==> src/rtl/sample_fifo.sv <==
// Sample FIFO with no upstream back-pressure: samples that arrive while full are
// dropped and recorded in a sticky overflow flag and a saturating drop counter.
module sample_fifo #(
    parameter int WIDTH = 16,
    parameter int DEPTH = 4
) (
    input  logic                       ck,
    input  logic                       rst,
    input  logic                       in_vld,
    input  logic [WIDTH-1:0]           in_data,
    output logic                       out_vld,
    input  logic                       out_rdy,
    output logic [WIDTH-1:0]           out_data,
    output logic [$clog2(DEPTH):0]     count,
    output logic                       ovf,
    output logic [7:0]                 drop_cnt
);

    localparam int PW = $clog2(DEPTH);
    localparam int CW = PW + 1;

    logic [WIDTH-1:0] mem_q [DEPTH];
    logic [PW-1:0]    wrPtr_q, wrPtr_d;
    logic [PW-1:0]    rdPtr_q, rdPtr_d;
    logic [CW-1:0]    count_q, count_d;
    logic             ovf_q, ovf_d;
    logic [7:0]       dropCnt_q, dropCnt_d;

    logic full;
    logic pop;
    logic push;
    logic drop;

    // A pop in the same cycle frees a slot, so a push into a full FIFO still lands.
    assign full = (count_q == CW'(DEPTH));
    assign pop  = !rst && (count_q != '0) && out_rdy;
    assign push = !rst && in_vld && (!full || pop);
    assign drop = !rst && in_vld && !push;

    always_comb begin
        wrPtr_d   = wrPtr_q;
        rdPtr_d   = rdPtr_q;
        count_d   = count_q;
        ovf_d     = ovf_q;
        dropCnt_d = dropCnt_q;

        if (push) begin
            wrPtr_d = wrPtr_q + 1'b1;
        end
        if (pop) begin
            rdPtr_d = rdPtr_q + 1'b1;
        end
        if (push && !pop) begin
            count_d = count_q + 1'b1;
        end else if (pop && !push) begin
            count_d = count_q - 1'b1;
        end
        if (drop) begin
            ovf_d = 1'b1;
            if (dropCnt_q != 8'hFF) begin
                dropCnt_d = dropCnt_q + 8'd1;
            end
        end
    end

    always_ff @(posedge ck) begin
        if (rst) begin
            wrPtr_q   <= '0;
            rdPtr_q   <= '0;
            count_q   <= '0;
            ovf_q     <= 1'b0;
            dropCnt_q <= '0;
        end else begin
            wrPtr_q   <= wrPtr_d;
            rdPtr_q   <= rdPtr_d;
            count_q   <= count_d;
            ovf_q     <= ovf_d;
            dropCnt_q <= dropCnt_d;
        end
    end

    // Storage is deliberately left out of reset; occupancy alone says what is valid.
    always_ff @(posedge ck) begin
        if (push) begin
            mem_q[wrPtr_q] <= in_data;
        end
    end

    assign out_vld  = (count_q != '0);
    assign out_data = mem_q[rdPtr_q];
    assign count    = count_q;
    assign ovf      = ovf_q;
    assign drop_cnt = dropCnt_q;

endmodule
==> config.mk <==
export PLATFORM = ihp-sg13g2
export DESIGN_NAME = sample_fifo
export DESIGN_NICKNAME = d
export VERILOG_FILES = /design/src/rtl/sample_fifo.sv
export SDC_FILE = /design/constraint.sdc
export NUM_CORES = 1
export LEC_CHECK = 0
export ABC_AREA = 0
export BUFFER_PORTS_ARGS = -buffer_cell sg13g2_buf_1
export CORE_UTILIZATION = 55
export DETAILED_ROUTE_END_ITERATION = 16
export HOLD_SLACK_MARGIN = 0.03
export PLACE_DENSITY = 0.76
export REMOVE_ABC_BUFFERS = 1
export SYNTH_ARGS = -nofsm -noshare
export SYNTH_HDL_FRONTEND = slang
export SYNTH_SLANG_ARGS = --single-unit
==> constraint.sdc <==
create_clock -name ck -period 1.39 [get_ports ck]
set_input_delay 0.278 -clock ck [delete_from_list [all_inputs] [get_ports ck]]
set_output_delay 0.278 -clock ck [all_outputs]
set_load 0.01 [all_outputs]
==> ihp-sg13g2_excerpts/config.mk <==
# Excerpt of ihp-sg13g2/config.mk
# A value set with ?= is a default, which the design's own settings replace.
export DONT_USE_CELLS += \
sg13g2_lgcp_1 \
sg13g2_sighold \
sg13g2_slgcp_1 \
sg13g2_dfrbp_2
export MIN_ROUTING_LAYER    ?= Metal2
export MAX_ROUTING_LAYER    ?= Metal5
==> ihp-sg13g2_excerpts/tech.lef <==
# Excerpt of ihp-sg13g2/lef/sg13g2_tech.lef
LAYER Metal2
  TYPE ROUTING ;
  DIRECTION VERTICAL ;
  PITCH 0.48 ;
  WIDTH 0.20 ;
END Metal2
LAYER Metal3
  TYPE ROUTING ;
  DIRECTION HORIZONTAL ;
  PITCH 0.42 ;
  WIDTH 0.20 ;
END Metal3
LAYER Metal4
  TYPE ROUTING ;
  DIRECTION VERTICAL ;
  PITCH 0.48 ;
  WIDTH 0.20 ;
END Metal4
LAYER Metal5
  TYPE ROUTING ;
  DIRECTION HORIZONTAL ;
  PITCH 0.42 ;
  WIDTH 0.20 ;
END Metal5
# Excerpt of ihp-sg13g2/lef/sg13g2_stdcell.lef
SITE CoreSite
  CLASS CORE ;
  SIZE 0.48 BY 3.78 ;
END CoreSite
==> ihp-sg13g2_excerpts/setRC.tcl <==
# Excerpt of ihp-sg13g2/setRC.tcl
# kohm/um and pF/um, for estimates until the routed wires are extracted.
set_layer_rc -layer Metal2 -resistance 2.53519E-03 -capacitance 1.69121E-04
set_layer_rc -layer Metal3 -resistance 1.54329E-03 -capacitance 1.82832E-04
set_layer_rc -layer Metal4 -resistance 6.31424E-04 -capacitance 1.66454E-04
set_layer_rc -layer Metal5 -resistance 6.84051E-04 -capacitance 8.57431E-05
set_wire_rc -signal -resistance 2.07259E-03 -capacitance 1.73072E-04
set_wire_rc -clock -resistance 2.48603E-03 -capacitance 1.44812E-04
==> ihp-sg13g2_excerpts/cells.lib <==
/* An excerpt, not the whole library; the values are those that the flow read. Cells: for some kinds
   of gate, the type with the most total area after synthesis (run 1). Some cells of the worst setup
   path after synthesis (run 1) are included. Delay tables are given for some arcs of that path.
   Further tables are examples, with their first few index points only. Everything else is left out.
   */
/* ihp-sg13g2/lib/sg13g2_stdcell_typ_1p20V_25C.lib */
library (sg13g2_stdcell_typ_1p20V_25C) {
  delay_model : table_lookup;
  capacitive_load_unit (1,pf);
  leakage_power_unit : "1pW";
  time_unit : "1ns";
  voltage_unit : "1V";
  nom_temperature : 25;
  nom_voltage : 1.2;
  operating_conditions (sg13g2_stdcell_typ_1p20V_25C) {
    process : 1;
    temperature : 25;
    voltage : 1.2;
  }
  power_lut_template (POWER_7x7ds1) {
    variable_1 : input_transition_time;
    variable_2 : total_output_net_capacitance;
  }
  lu_table_template (TIMING_DELAY_7x7ds1) {
    variable_1 : input_net_transition;
    variable_2 : total_output_net_capacitance;
  }
  power_lut_template (passive_POWER_7x1ds1) {
    variable_1 : input_transition_time;
  }
  cell (sg13g2_and4_1) {
    area : 14.5152;
    pin (X) {
      direction : "output";
      function : "(A*B*C*D)";
      timing () {
        related_pin : "D";
        timing_sense : positive_unate;
        timing_type : combinational;
        cell_rise (TIMING_DELAY_7x7ds1) {
          index_1 ("0.0186, 0.0966, 0.174, 0.3294, 0.6408, 1.263, 2.5074");
          index_2 ("0.001, 0.0234, 0.039, 0.0648, 0.108, 0.18, 0.3");
          values ( \
            "0.139669, 0.222515, 0.268042, 0.340424, 0.460277, 0.659686, 0.992166", \
            "0.167619, 0.250848, 0.296248, 0.368772, 0.488779, 0.688332, 1.02136", \
            "0.188147, 0.272422, 0.317811, 0.390374, 0.51056, 0.710065, 1.04319", \
            "0.219707, 0.306693, 0.352879, 0.425586, 0.545731, 0.74549, 1.07782", \
            "0.266848, 0.358678, 0.406037, 0.478739, 0.599117, 0.799065, 1.13135", \
            "0.328531, 0.433812, 0.482444, 0.556144, 0.67682, 0.876498, 1.209", \
            "0.406744, 0.535035, 0.590055, 0.667628, 0.790693, 0.991839, 1.32368" \
          );
        }
      }
    }
    pin (A) {
      direction : "input";
      capacitance : 0.00236977;
    }
    pin (B) {
      direction : "input";
      capacitance : 0.00249579;
    }
    pin (C) {
      direction : "input";
      capacitance : 0.00249119;
    }
    pin (D) {
      direction : "input";
      capacitance : 0.00249915;
    }
  }
  cell (sg13g2_buf_8) {
    area : 23.5872;
    cell_leakage_power : 692.69;
    pin (X) {
      direction : "output";
      function : "A";
    }
    pin (A) {
      direction : "input";
      capacitance : 0.00856578;
    }
  }
  cell (sg13g2_dfrbpq_1) {
    area : 48.9888;
    cell_leakage_power : 510.516;
    pin (Q) {
      direction : "output";
      function : "IQ";
    }
    pin (CLK) {
      direction : "input";
      capacitance : 0.00276968;
      internal_power () {
        rise_power (passive_POWER_7x1ds1) {
          index_1 ("0.0186, 0.0966, 0.174");
          values ( \
            "0.0110468, 0.0106605, 0.0106869" \
          );
        }
      }
    }
    pin (D) {
      direction : "input";
      capacitance : 0.00141962;
    }
    pin (RESET_B) {
      direction : "input";
      capacitance : 0.00508666;
    }
    ff (IQ,IQN) {
      clear : "RESET_B'";
      clocked_on : "CLK";
      next_state : "D";
    }
  }
  cell (sg13g2_mux2_1) {
    area : 18.144;
    cell_leakage_power : 246.339;
    pin (X) {
      direction : "output";
      function : "(!S*A0)+(S*A1)";
      internal_power () {
        related_pin : "S";
        rise_power (POWER_7x7ds1) {
          index_1 ("0.0186, 0.0966, 0.174");
          index_2 ("0.001, 0.0234");
          values ( \
            "0.00907677, 0.00945737", \
            "0.00898543, 0.00934673", \
            "0.00895423, 0.00924473" \
          );
        }
      }
    }
    pin (A0) {
      direction : "input";
      capacitance : 0.00278055;
    }
    pin (A1) {
      direction : "input";
      capacitance : 0.00288461;
    }
    pin (S) {
      direction : "input";
      capacitance : 0.00505031;
    }
  }
  cell (sg13g2_nand2b_2) {
    area : 14.5152;
    pin (Y) {
      direction : "output";
      function : "!(!A_N*B)";
      timing () {
        related_pin : "A_N";
        timing_sense : positive_unate;
        timing_type : combinational;
        cell_rise (TIMING_DELAY_7x7ds1) {
          index_1 ("0.0186, 0.0966, 0.174, 0.3294, 0.6408, 1.263, 2.5074");
          index_2 ("0.001, 0.0468, 0.078, 0.1296, 0.216, 0.36, 0.6");
          values ( \
            "0.0679004, 0.13623, 0.179769, 0.251552, 0.371601, 0.570745, 0.902864", \
            "0.107314, 0.176272, 0.219833, 0.291523, 0.411156, 0.610886, 0.943022", \
            "0.133942, 0.204032, 0.247426, 0.319054, 0.438709, 0.63826, 0.970171", \
            "0.172589, 0.24539, 0.288625, 0.359612, 0.479198, 0.677945, 1.0105", \
            "0.227716, 0.306691, 0.349367, 0.420226, 0.53914, 0.737793, 1.06937", \
            "0.300297, 0.393859, 0.437776, 0.508459, 0.626295, 0.824276, 1.15468", \
            "0.395982, 0.512954, 0.56183, 0.633135, 0.750151, 0.946037, 1.2761" \
          );
        }
      }
    }
    pin (A_N) {
      direction : "input";
      capacitance : 0.00219968;
    }
    pin (B) {
      direction : "input";
      capacitance : 0.00561566;
    }
  }
  cell (sg13g2_or3_1) {
    area : 12.7008;
    pin (X) {
      direction : "output";
      function : "(A+B+C)";
      timing () {
        related_pin : "C";
        timing_sense : positive_unate;
        timing_type : combinational;
        cell_rise (TIMING_DELAY_7x7ds1) {
          index_1 ("0.0186, 0.0966, 0.174, 0.3294, 0.6408, 1.263, 2.5074");
          index_2 ("0.001, 0.0234, 0.039, 0.0648, 0.108, 0.18, 0.3");
          values ( \
            "0.0563994, 0.122522, 0.165827, 0.23746, 0.356866, 0.555543, 0.886858", \
            "0.0926472, 0.159668, 0.203109, 0.274635, 0.393988, 0.593737, 0.924488", \
            "0.11542, 0.183625, 0.2273, 0.298759, 0.418055, 0.617061, 0.948263", \
            "0.147481, 0.219189, 0.262248, 0.333426, 0.452762, 0.651883, 0.982768", \
            "0.191863, 0.271665, 0.314704, 0.385793, 0.504485, 0.702911, 1.03452", \
            "0.24877, 0.34367, 0.387653, 0.458886, 0.576995, 0.775897, 1.10679", \
            "0.318569, 0.438842, 0.487525, 0.560107, 0.680719, 0.877619, 1.20917" \
          );
        }
      }
    }
    pin (A) {
      direction : "input";
      capacitance : 0.00259423;
    }
    pin (B) {
      direction : "input";
      capacitance : 0.00252763;
    }
    pin (C) {
      direction : "input";
      capacitance : 0.00240308;
    }
  }
}
# Yosys cells after proc, flatten, opt, wreduce, memory -nomap -nowiden
# Memory sizes are Yosys's and may differ from the RTL's. A register that Yosys moved wholly into a read port is not among the register bits.
# Index checks and enable logic that the tools add are counted.
# totals
reg_bits	16
mem_bits_rw	64
inputBits	20
out_inout_bits	29
memories	1
# classes
add_sub_neg	5
eq_ne	2
mux	6
n_reduce_logical	15
# memory_table
name	words	width	read_ports	rd_ports_with_merged_regs	write_ports	line	text
mem_q	4	16	1	1	1	22	logic [WIDTH-1:0] mem_q [DEPTH];
# op_table
op	n
$add A8 B1 Y8 const B	1
$ne A8 B8 Y1 const B	1
$logic_and A1 B1 Y1	7
$mux W3	2
$add A2 B1 Y2 const B	2
$logic_not A1 Y1	4
$mux W2	2
$add A3 B1 Y3 const B	1
$eq A3 B3 Y1 const B	1
$reduce_bool A3 Y1	1
$sub A3 B1 Y3 const B	1
$mux W1	2
$reduce_and A2 Y1	1
$reduce_bool A2 Y1	1
$logic_or A1 B1 Y1	1

# Depth between registers and ports, before layout
# Gate-level depths: netlist (run 1).
# logic_depth
ltp_word	9
depth_mapped	7
depth_no_buf	4

# Worst setup path before layout (run 1)
# OpenSTA, ideal clock, no wires.
# synth_path
path_type	flip-flop to flip-flop
start	reg count_q[0], in the netlist count[0]
end	mem mem_q[3][10]
setup_time_ns	0.122
arrival_time_ns	1.045
required_ns	1.268
path_slack_ns	0.224
stages_incl_launch_ff	8
period_less_slack_ns	1.166
cell_sequence	dfrbpq_1 -> nand2b_2 -> or3_1 -> buf_4 -> and4_1 -> buf_8 -> buf_8 -> mux2_1
# synth_via
elab_chain_len	7
elab_cells_between_ends	9
classes_between	1 x eq/ne; 2 x mux; 6 x reduce/logical
# synth_rtl
element	line	text
start: declaration	25	logic [CW-1:0] count_q, count_d;
start signal: assignment	76	count_q <= count_d;
$reduce_bool A3 Y1	36	assign pop = !rst && (count_q != '0) && out_rdy;
$logic_and A1 B1 Y1 (2 in a row)	36	
$logic_or A1 B1 Y1 *	37	assign push = !rst && in_vld && (!full || pop);
$logic_and A1 B1 Y1 *	37	
$mux W1 *	84	if (push) begin
$mux W1 (not written as such) *	85	mem_q[wrPtr_q] <= in_data;
end: declaration	22	
# Mark *: on every way between the ends. The rest lies on a longest branch, timed or not.

# Use of the excerpt's cells after synthesis (run 1)
# synth_cell_usage
cell	n	area_um2
dfrbpq_1	82	4017.1
mux2_1	65	1179.4
buf_8	5	117.9
and4_1	5	72.6
or3_1	3	38.1
nand2b_2	1	14.5
types not in the excerpt (24)	101	1442.4
all cells	262	6882.0

# Slew, load and delay along the worst setup path after synthesis (run 1)
# OpenSTA, ideal clock, no wires.
# synth_launch
path_type	flip-flop to flip-flop
launch_clock_arrival_ns	0.0000
# synth_path_arcs
cell	pins	edges	in_slew_ns	load_pF	cell_delay_ns
dfrbpq_1	CLK->Q	rise->rise	0.0000	0.0312	0.2340
nand2b_2	A_N->Y	rise->rise	0.1342	0.0135	0.1392
or3_1	C->X	rise->rise	0.0525	0.0039	0.0807
buf_4	A->X	rise->rise	0.0291	0.0204	0.0924
and4_1	D->X	rise->rise	0.0380	0.0087	0.1752
buf_8	A->X	rise->rise	0.0610	0.0393	0.0915
buf_8	A->X	rise->rise	0.0346	0.0510	0.0832
mux2_1	S->X	rise->fall	0.0391	0.0014	0.1487
# synth_path_end
arrival_time_ns	1.0448
required_ns	1.2684
path_slack_ns	0.2236

==> run metrics, run 1 <==
Max Fanout on Critical Path=5; Final Hold Viols=0; Metal2 wire length=5670 µm; I/O pin cnt=49; Tcrit/Tclk final=95.9%; drt wl/cell=~24 µm; Antenna Nets Post-Route=0; number of distinct library cells after synthesis=30; Setup crit end kind=output port; Worst Skew=0.00174 ns; register area share after synthesis=58.4%; Crit Reg-Reg Startpoint=count[2]; worst-margin pin slew=~0.29 ns; Top Metal Used=Metal4; clock sink count=82; die height=around 150 µm; CTS tree=built; Hold Crit Class=input pin to flip-flop; Hold Slack=0.172 ns; synth top area cells=dfrbpq_1 (58%), mux2_1 (17%), mux4_1 (8.9%); maximum vdd drop=8.15 mV; hold_buf cts=0; Slew HR=88.4%; violated checks=max-fanout violations; prevailing post-synth register cell=dfrbpq_1; Synth top cells by count=dfrbpq_1 (82), mux2_1 (65), mux4_1 (16); PortBufs=48; HP Start=in_data[3]; die area=21600 µm²; Synth Area per Inst=around 26 µm²; all-layer global routing usage=7.05%; drt initial violations=114; Final Critical Period=1.33 ns; ant diodes=0; final WL=10300 µm; post-DP HPWL=7700 µm; FF-to-FF End=mem_q[0][8]; reg2reg path depth=5; Power Density=727 nW/µm²; CP Launch Type=flip-flop; Metal4 Wirelength=98 µm; share of layout cells above drive strength 1=7.26%; R2R Setup Slk=0.11 ns; highest clock rate=around 750 MHz; H-tree levels=4; initial core utilization=56.4%; largest net degree at the start of global routing=17; Synth top area share=58.4%; Clock Tree Root=buf_4; max-fanout violation count=1; gr ovfl total=0; Slew Viols, Final=0; Leak Pwr=295 nW; Layout area overhead=19.9%; Post-Syn Area=6880 µm²; Metal3 wire len=around 4600 µm; flops & latches, synth=82; Placement Cell Area=just under 8000 µm²; Final #Nets=435; Req. time, crit path=1.11 ns; CTS Buffer Depth=2; crit path DAT=approximately 1.1 ns; number of global-route vias before repair=2558; row cnt=29; Syn Inst Count=around 260; Min-Delay Path Depth=2; CP Class=flip-flop to output port; drt pass-1 iters=4; CTS buffer count=17; die width=147 µm; final setup fails=0; most common cell in the netlist=dfrbpq_1; routed vias=2337; max-capacitance violation count=0; RePlAce Congestion=0.491; RSZ-0062 raised after global routing=true; core area=12200 µm²; first-pass GRT wire length=approximately 17000 µm; initial antenna violation count=0; Well Taps=0; clock transition at the registers of the reported paths=0.04 ns; Vias/cell=around 5.5; Design Area, Final=8250 µm²; Synth area leader=dfrbpq_1; status=complete, but fails checks; Worst-Skew Late Latency=0.33 ns; Syn. warnings=1; drt drc=0; WHS Endpoint=mem_q[2][3]
## cell usage in the layout (no fill, tap or decap), drive strengths merged
| master | n |
|---|---|
| inv | 19 |
| nor2b | 6 |
| nor3 | 3 |
| xor2 | 3 |
| mux4 | 16 |
| nand3b | 1 |
| mux2 | 65 |
| nand3 | 6 |
| a21o | 3 |
| nand2b | 5 |
| and2 | 2 |
| buf | 89 |
| nor4 | 3 |
| nand4 | 7 |
| and4 | 5 |
| nor2 | 5 |
| a21oi | 10 |
| nand2 | 4 |
| or3 | 3 |
| dfrbpq | 82 |
| and3 | 3 |
| o21ai | 4 |
| a221oi | 1 |
| tiehi | 82 |
## critical path: stages (launching register included)
cell      delay, ns
dfrbpq_2       0.23
buf_4          0.15
mux4_1         0.25
buf_1          0.10
## worst max-delay path by stage
stage,from,cells after the start,end,slack [ns]
global placement,in_vld,5,mem_q[3][13],0.12
global route,flip-flop,3,out_data[9],-0.02
floorplan,count[0],4,mem_q[1][0],-0.27
detailed placement,in_vld,5,mem_q[3][3],0.06
finish,flip-flop,3,out_data[9],0.06
CTS,flip-flop,3,out_data[9],0.03
## state kept, by name, indices dropped and copies added (netlist names), named ones only
| name | count |
|---|---|
| count | 3 |
| drop_cnt | 8 |
| mem_q | 64 |
| ovf | 1 |
| rdPtr_q | 2 |
| wrPtr_q | 2 |
## per-stage QoR
stage | setup TNS (ns) | setup WS, ns | power, mW | util (%) | cells
2_1_floorplan | -12.13 | -0.268 | 4.30 | - | 324
3_3_place_gp | 0 | 0.124 | 4.48 | 63.5 | 395
3_5_place_dp | 0 | 0.0615 | 4.51 | 63.5 | 395
4_1_cts | 0 | 0.0323 | 6.04 | 67.6 | 427
5_1_grt | -0.0778 | -0.0151 | 6.23 | 67.6 | 427
6_report | 0 | 0.0566 | 6.00 | 67.6 | 427
## area by class of cell
| type | count | area (µm²) |
|---|---|---|
| Clock inverter | 14 | 76.2 |
| Timing Repair Buffer | 72 | 575 |
| Sequential cell | 82 | 4020 |
| Clock buffer | 17 | 392 |
| Tie cell | 82 | 595 |
| Inverter | 5 | 27.2 |
| Fill cell | 562 | 3950 |
| Multi-Input combinational cell | 155 | 2570 |
## where the power goes
part	switching, mW	internal (mW)	total, mW
logic	0.224	0.378	0.602
registers	0.141	3.73	3.88
clock network	0.627	0.898	1.52
## per-layer routing
metal	vias up	track usage, %
Metal5	-	0
Metal4	0	0
Metal3	31	11.1
Metal2	1024	17.9
Metal1	1282	-
## cells by family (layout without fill, tap and decap cells)
kind of cell | Yosys count | count (layout) | share of synthesized area (%)
xor gates and xnor gates | 3 | 3 | 0.633
AOI/OAI and AO/OA | 18 | 18 | 2.61
other | 1 | 82 | 0.105
and+or+nand+nor | 53 | 53 | 8.07
buffers and inverters | 24 | 108 | 4.22
muxes | 81 | 81 | 26.0
DFF | 82 | 82 | 58.4
## timing repair
action / in CTS / in global routing
pin swaps: 0 / 0
hold endpoints to repair: 0 / 0
resized for setup: 5 / 1
gates cloned: 0 / 0
setup buffers: 1 / 0
endpoints found under the setup margin: 14 / 11
Power figures use the tool's default switching activity.
==> inputs of run 2 (changes only) <==
- CTS_BUF_LIST: not set -> sg13g2_buf_4 sg13g2_buf_8 sg13g2_buf_16
==> run metrics, run 2 (synthesis gave the netlist of run 1 again) <==
status=complete, but fails checks; violated checks=max-fanout violations, negative setup slack; highest clock rate=692 MHz; Worst-Skew Late Latency=~0.46 ns; final setup fails=16; hold_buf cts=0; end of the critical path=out_data[11]; CTS buffer count=17; ant diodes=0; crit path DAT=approximately 1.2 ns; Leak Pwr=285 nW; die height=147 µm; Slew HR=86.8%; initial core utilization=56.4%; first-pass GRT wire length=16800 µm; Hold Slack=0.0480 ns; Antenna Nets Post-Route=0; reg2reg path depth=5; CTS tree=built; RePlAce Congestion=0.491; CP Launch Type=flip-flop; Metal4 Wirelength=106 µm; max-capacitance violation count=0; Pwr Total=7.06 mW; Final #Nets=around 440; RSZ-0062 raised after global routing=true; core area=12200 µm²; Crit Reg-Reg Startpoint=count[2]; fillers=522; routed vias=~2400; drt pass-1 iters=4; number of global-route vias before repair=around 2600; Tcrit/Tclk final=104%; Layout area overhead=26.1%; Final Hold Viols=0; PnR worst setup slack=-0.0543 ns; Placed Cells incl. Taps=395; Worst Skew=between 0.003 and 0.004 ns; multi-input logic area=2570 µm²; Slew Viols, Final=0; max-fanout violation count=1; drt drc=0; worst-margin pin slew=about 0.33 ns; I/O pin cnt=49; setup TNS=-0.551 ns; Metal2 wire length=5670 µm; gr ovfl total=0; FF-to-FF End=mem_q[0][8]; Vias/cell=5.53; number of flip-flops in the largest register=64; Min-Delay Path Depth=2; largest net degree at the start of global routing=17; Power Density=~810 nW/µm²; Well Taps=0; H-tree levels=4; Req. time, crit path=1.11 ns; Hold Crit Class=input pin to flip-flop; die width=about 150 µm; most flop-heavy register=mem_q; CTS Buffer Depth=2; row cnt=29; Metal3 wire len=4640 µm; initial antenna violation count=0; Placement Cell Area=7750 µm²; drt initial violations=around 150; PortBufs=48; Final Critical Period=1.44 ns; non-filler cells, final=between 400 and 500; all-layer global routing usage=7.08%; share of layout cells above drive strength 1=11.5%; final WL=10400 µm; post-DP HPWL=just under 8000 µm; maximum vdd drop=~6.7 mV; Layout Utilization=about 70%; Max Fanout on Critical Path=5; clock sink count=82; pre-CTS setup slack=0.0615 ns; commonest cells after routing, fill and taps aside=tiehi (82), dfrbpq_1 (80), mux2_1 (65); Design Area, Final=~8700 µm²; Setup crit end kind=output port; CP Class=flip-flop to output port; drt wl/cell=24.4 µm; most common cell after layout, fill and taps aside=tiehi; Sequential Area=4020 µm²; Clock Tree Root=buf_4; clock transition at the registers of the reported paths=around 0.04 ns; R2R Setup Slk=0.11 ns; die area=21600 µm²
[run 2: critical path: stages (launching register included)]
cell and delay (ns):
dfrbpq_2 0.25, buf_8 0.12, mux4_1 0.24, buf_2 0.09
[run 2: cell type report]
cell class                 count  share of cell area (%)
clock inverter                14                   0.878
inverter                       5                   0.314
clock buffer                  17                    8.53
tie                           82                    6.86
sequential                    82                    46.3
multi-input combinational    155                    29.6
timing repair buffer          72                    7.49
[run 2: worst min-delay path by stage]
stage               startpoint           to
global placement           ovf          ovf
finish              in_data[1]  mem_q[3][1]
floorplan           wrPtr_q[1]   wrPtr_q[1]
detailed placement         ovf          ovf
global route        in_data[6]  mem_q[1][6]
CTS                 in_data[7]  mem_q[1][7]
[run 2: metal layers]
| layer | global-route usage (%) | share of wire [%] | vias to the layer above |
|---|---|---|---|
| Metal1 | - | - | 1282 |
| Metal4 | 0 | 1.0 | 0 |
| Metal2 | 17.6 | 54 | 1056 |
| Metal3 | 11.5 | 45 | 25 |
| Metal5 | 0 | 0 | - |
[run 2: repair_timing]
action	in CTS	in global routing
endpoints found under the setup margin	17	17
resized for setup	27	2
setup buffers	1	0
pin swaps	0	0
[run 2: power by group]
group / switching (mW) / internal, mW
Combinational: 0.228 / 0.409
Sequential: 0.145 / 3.73
Clock: 0.759 / 1.79
Total: 1.13 / 5.93
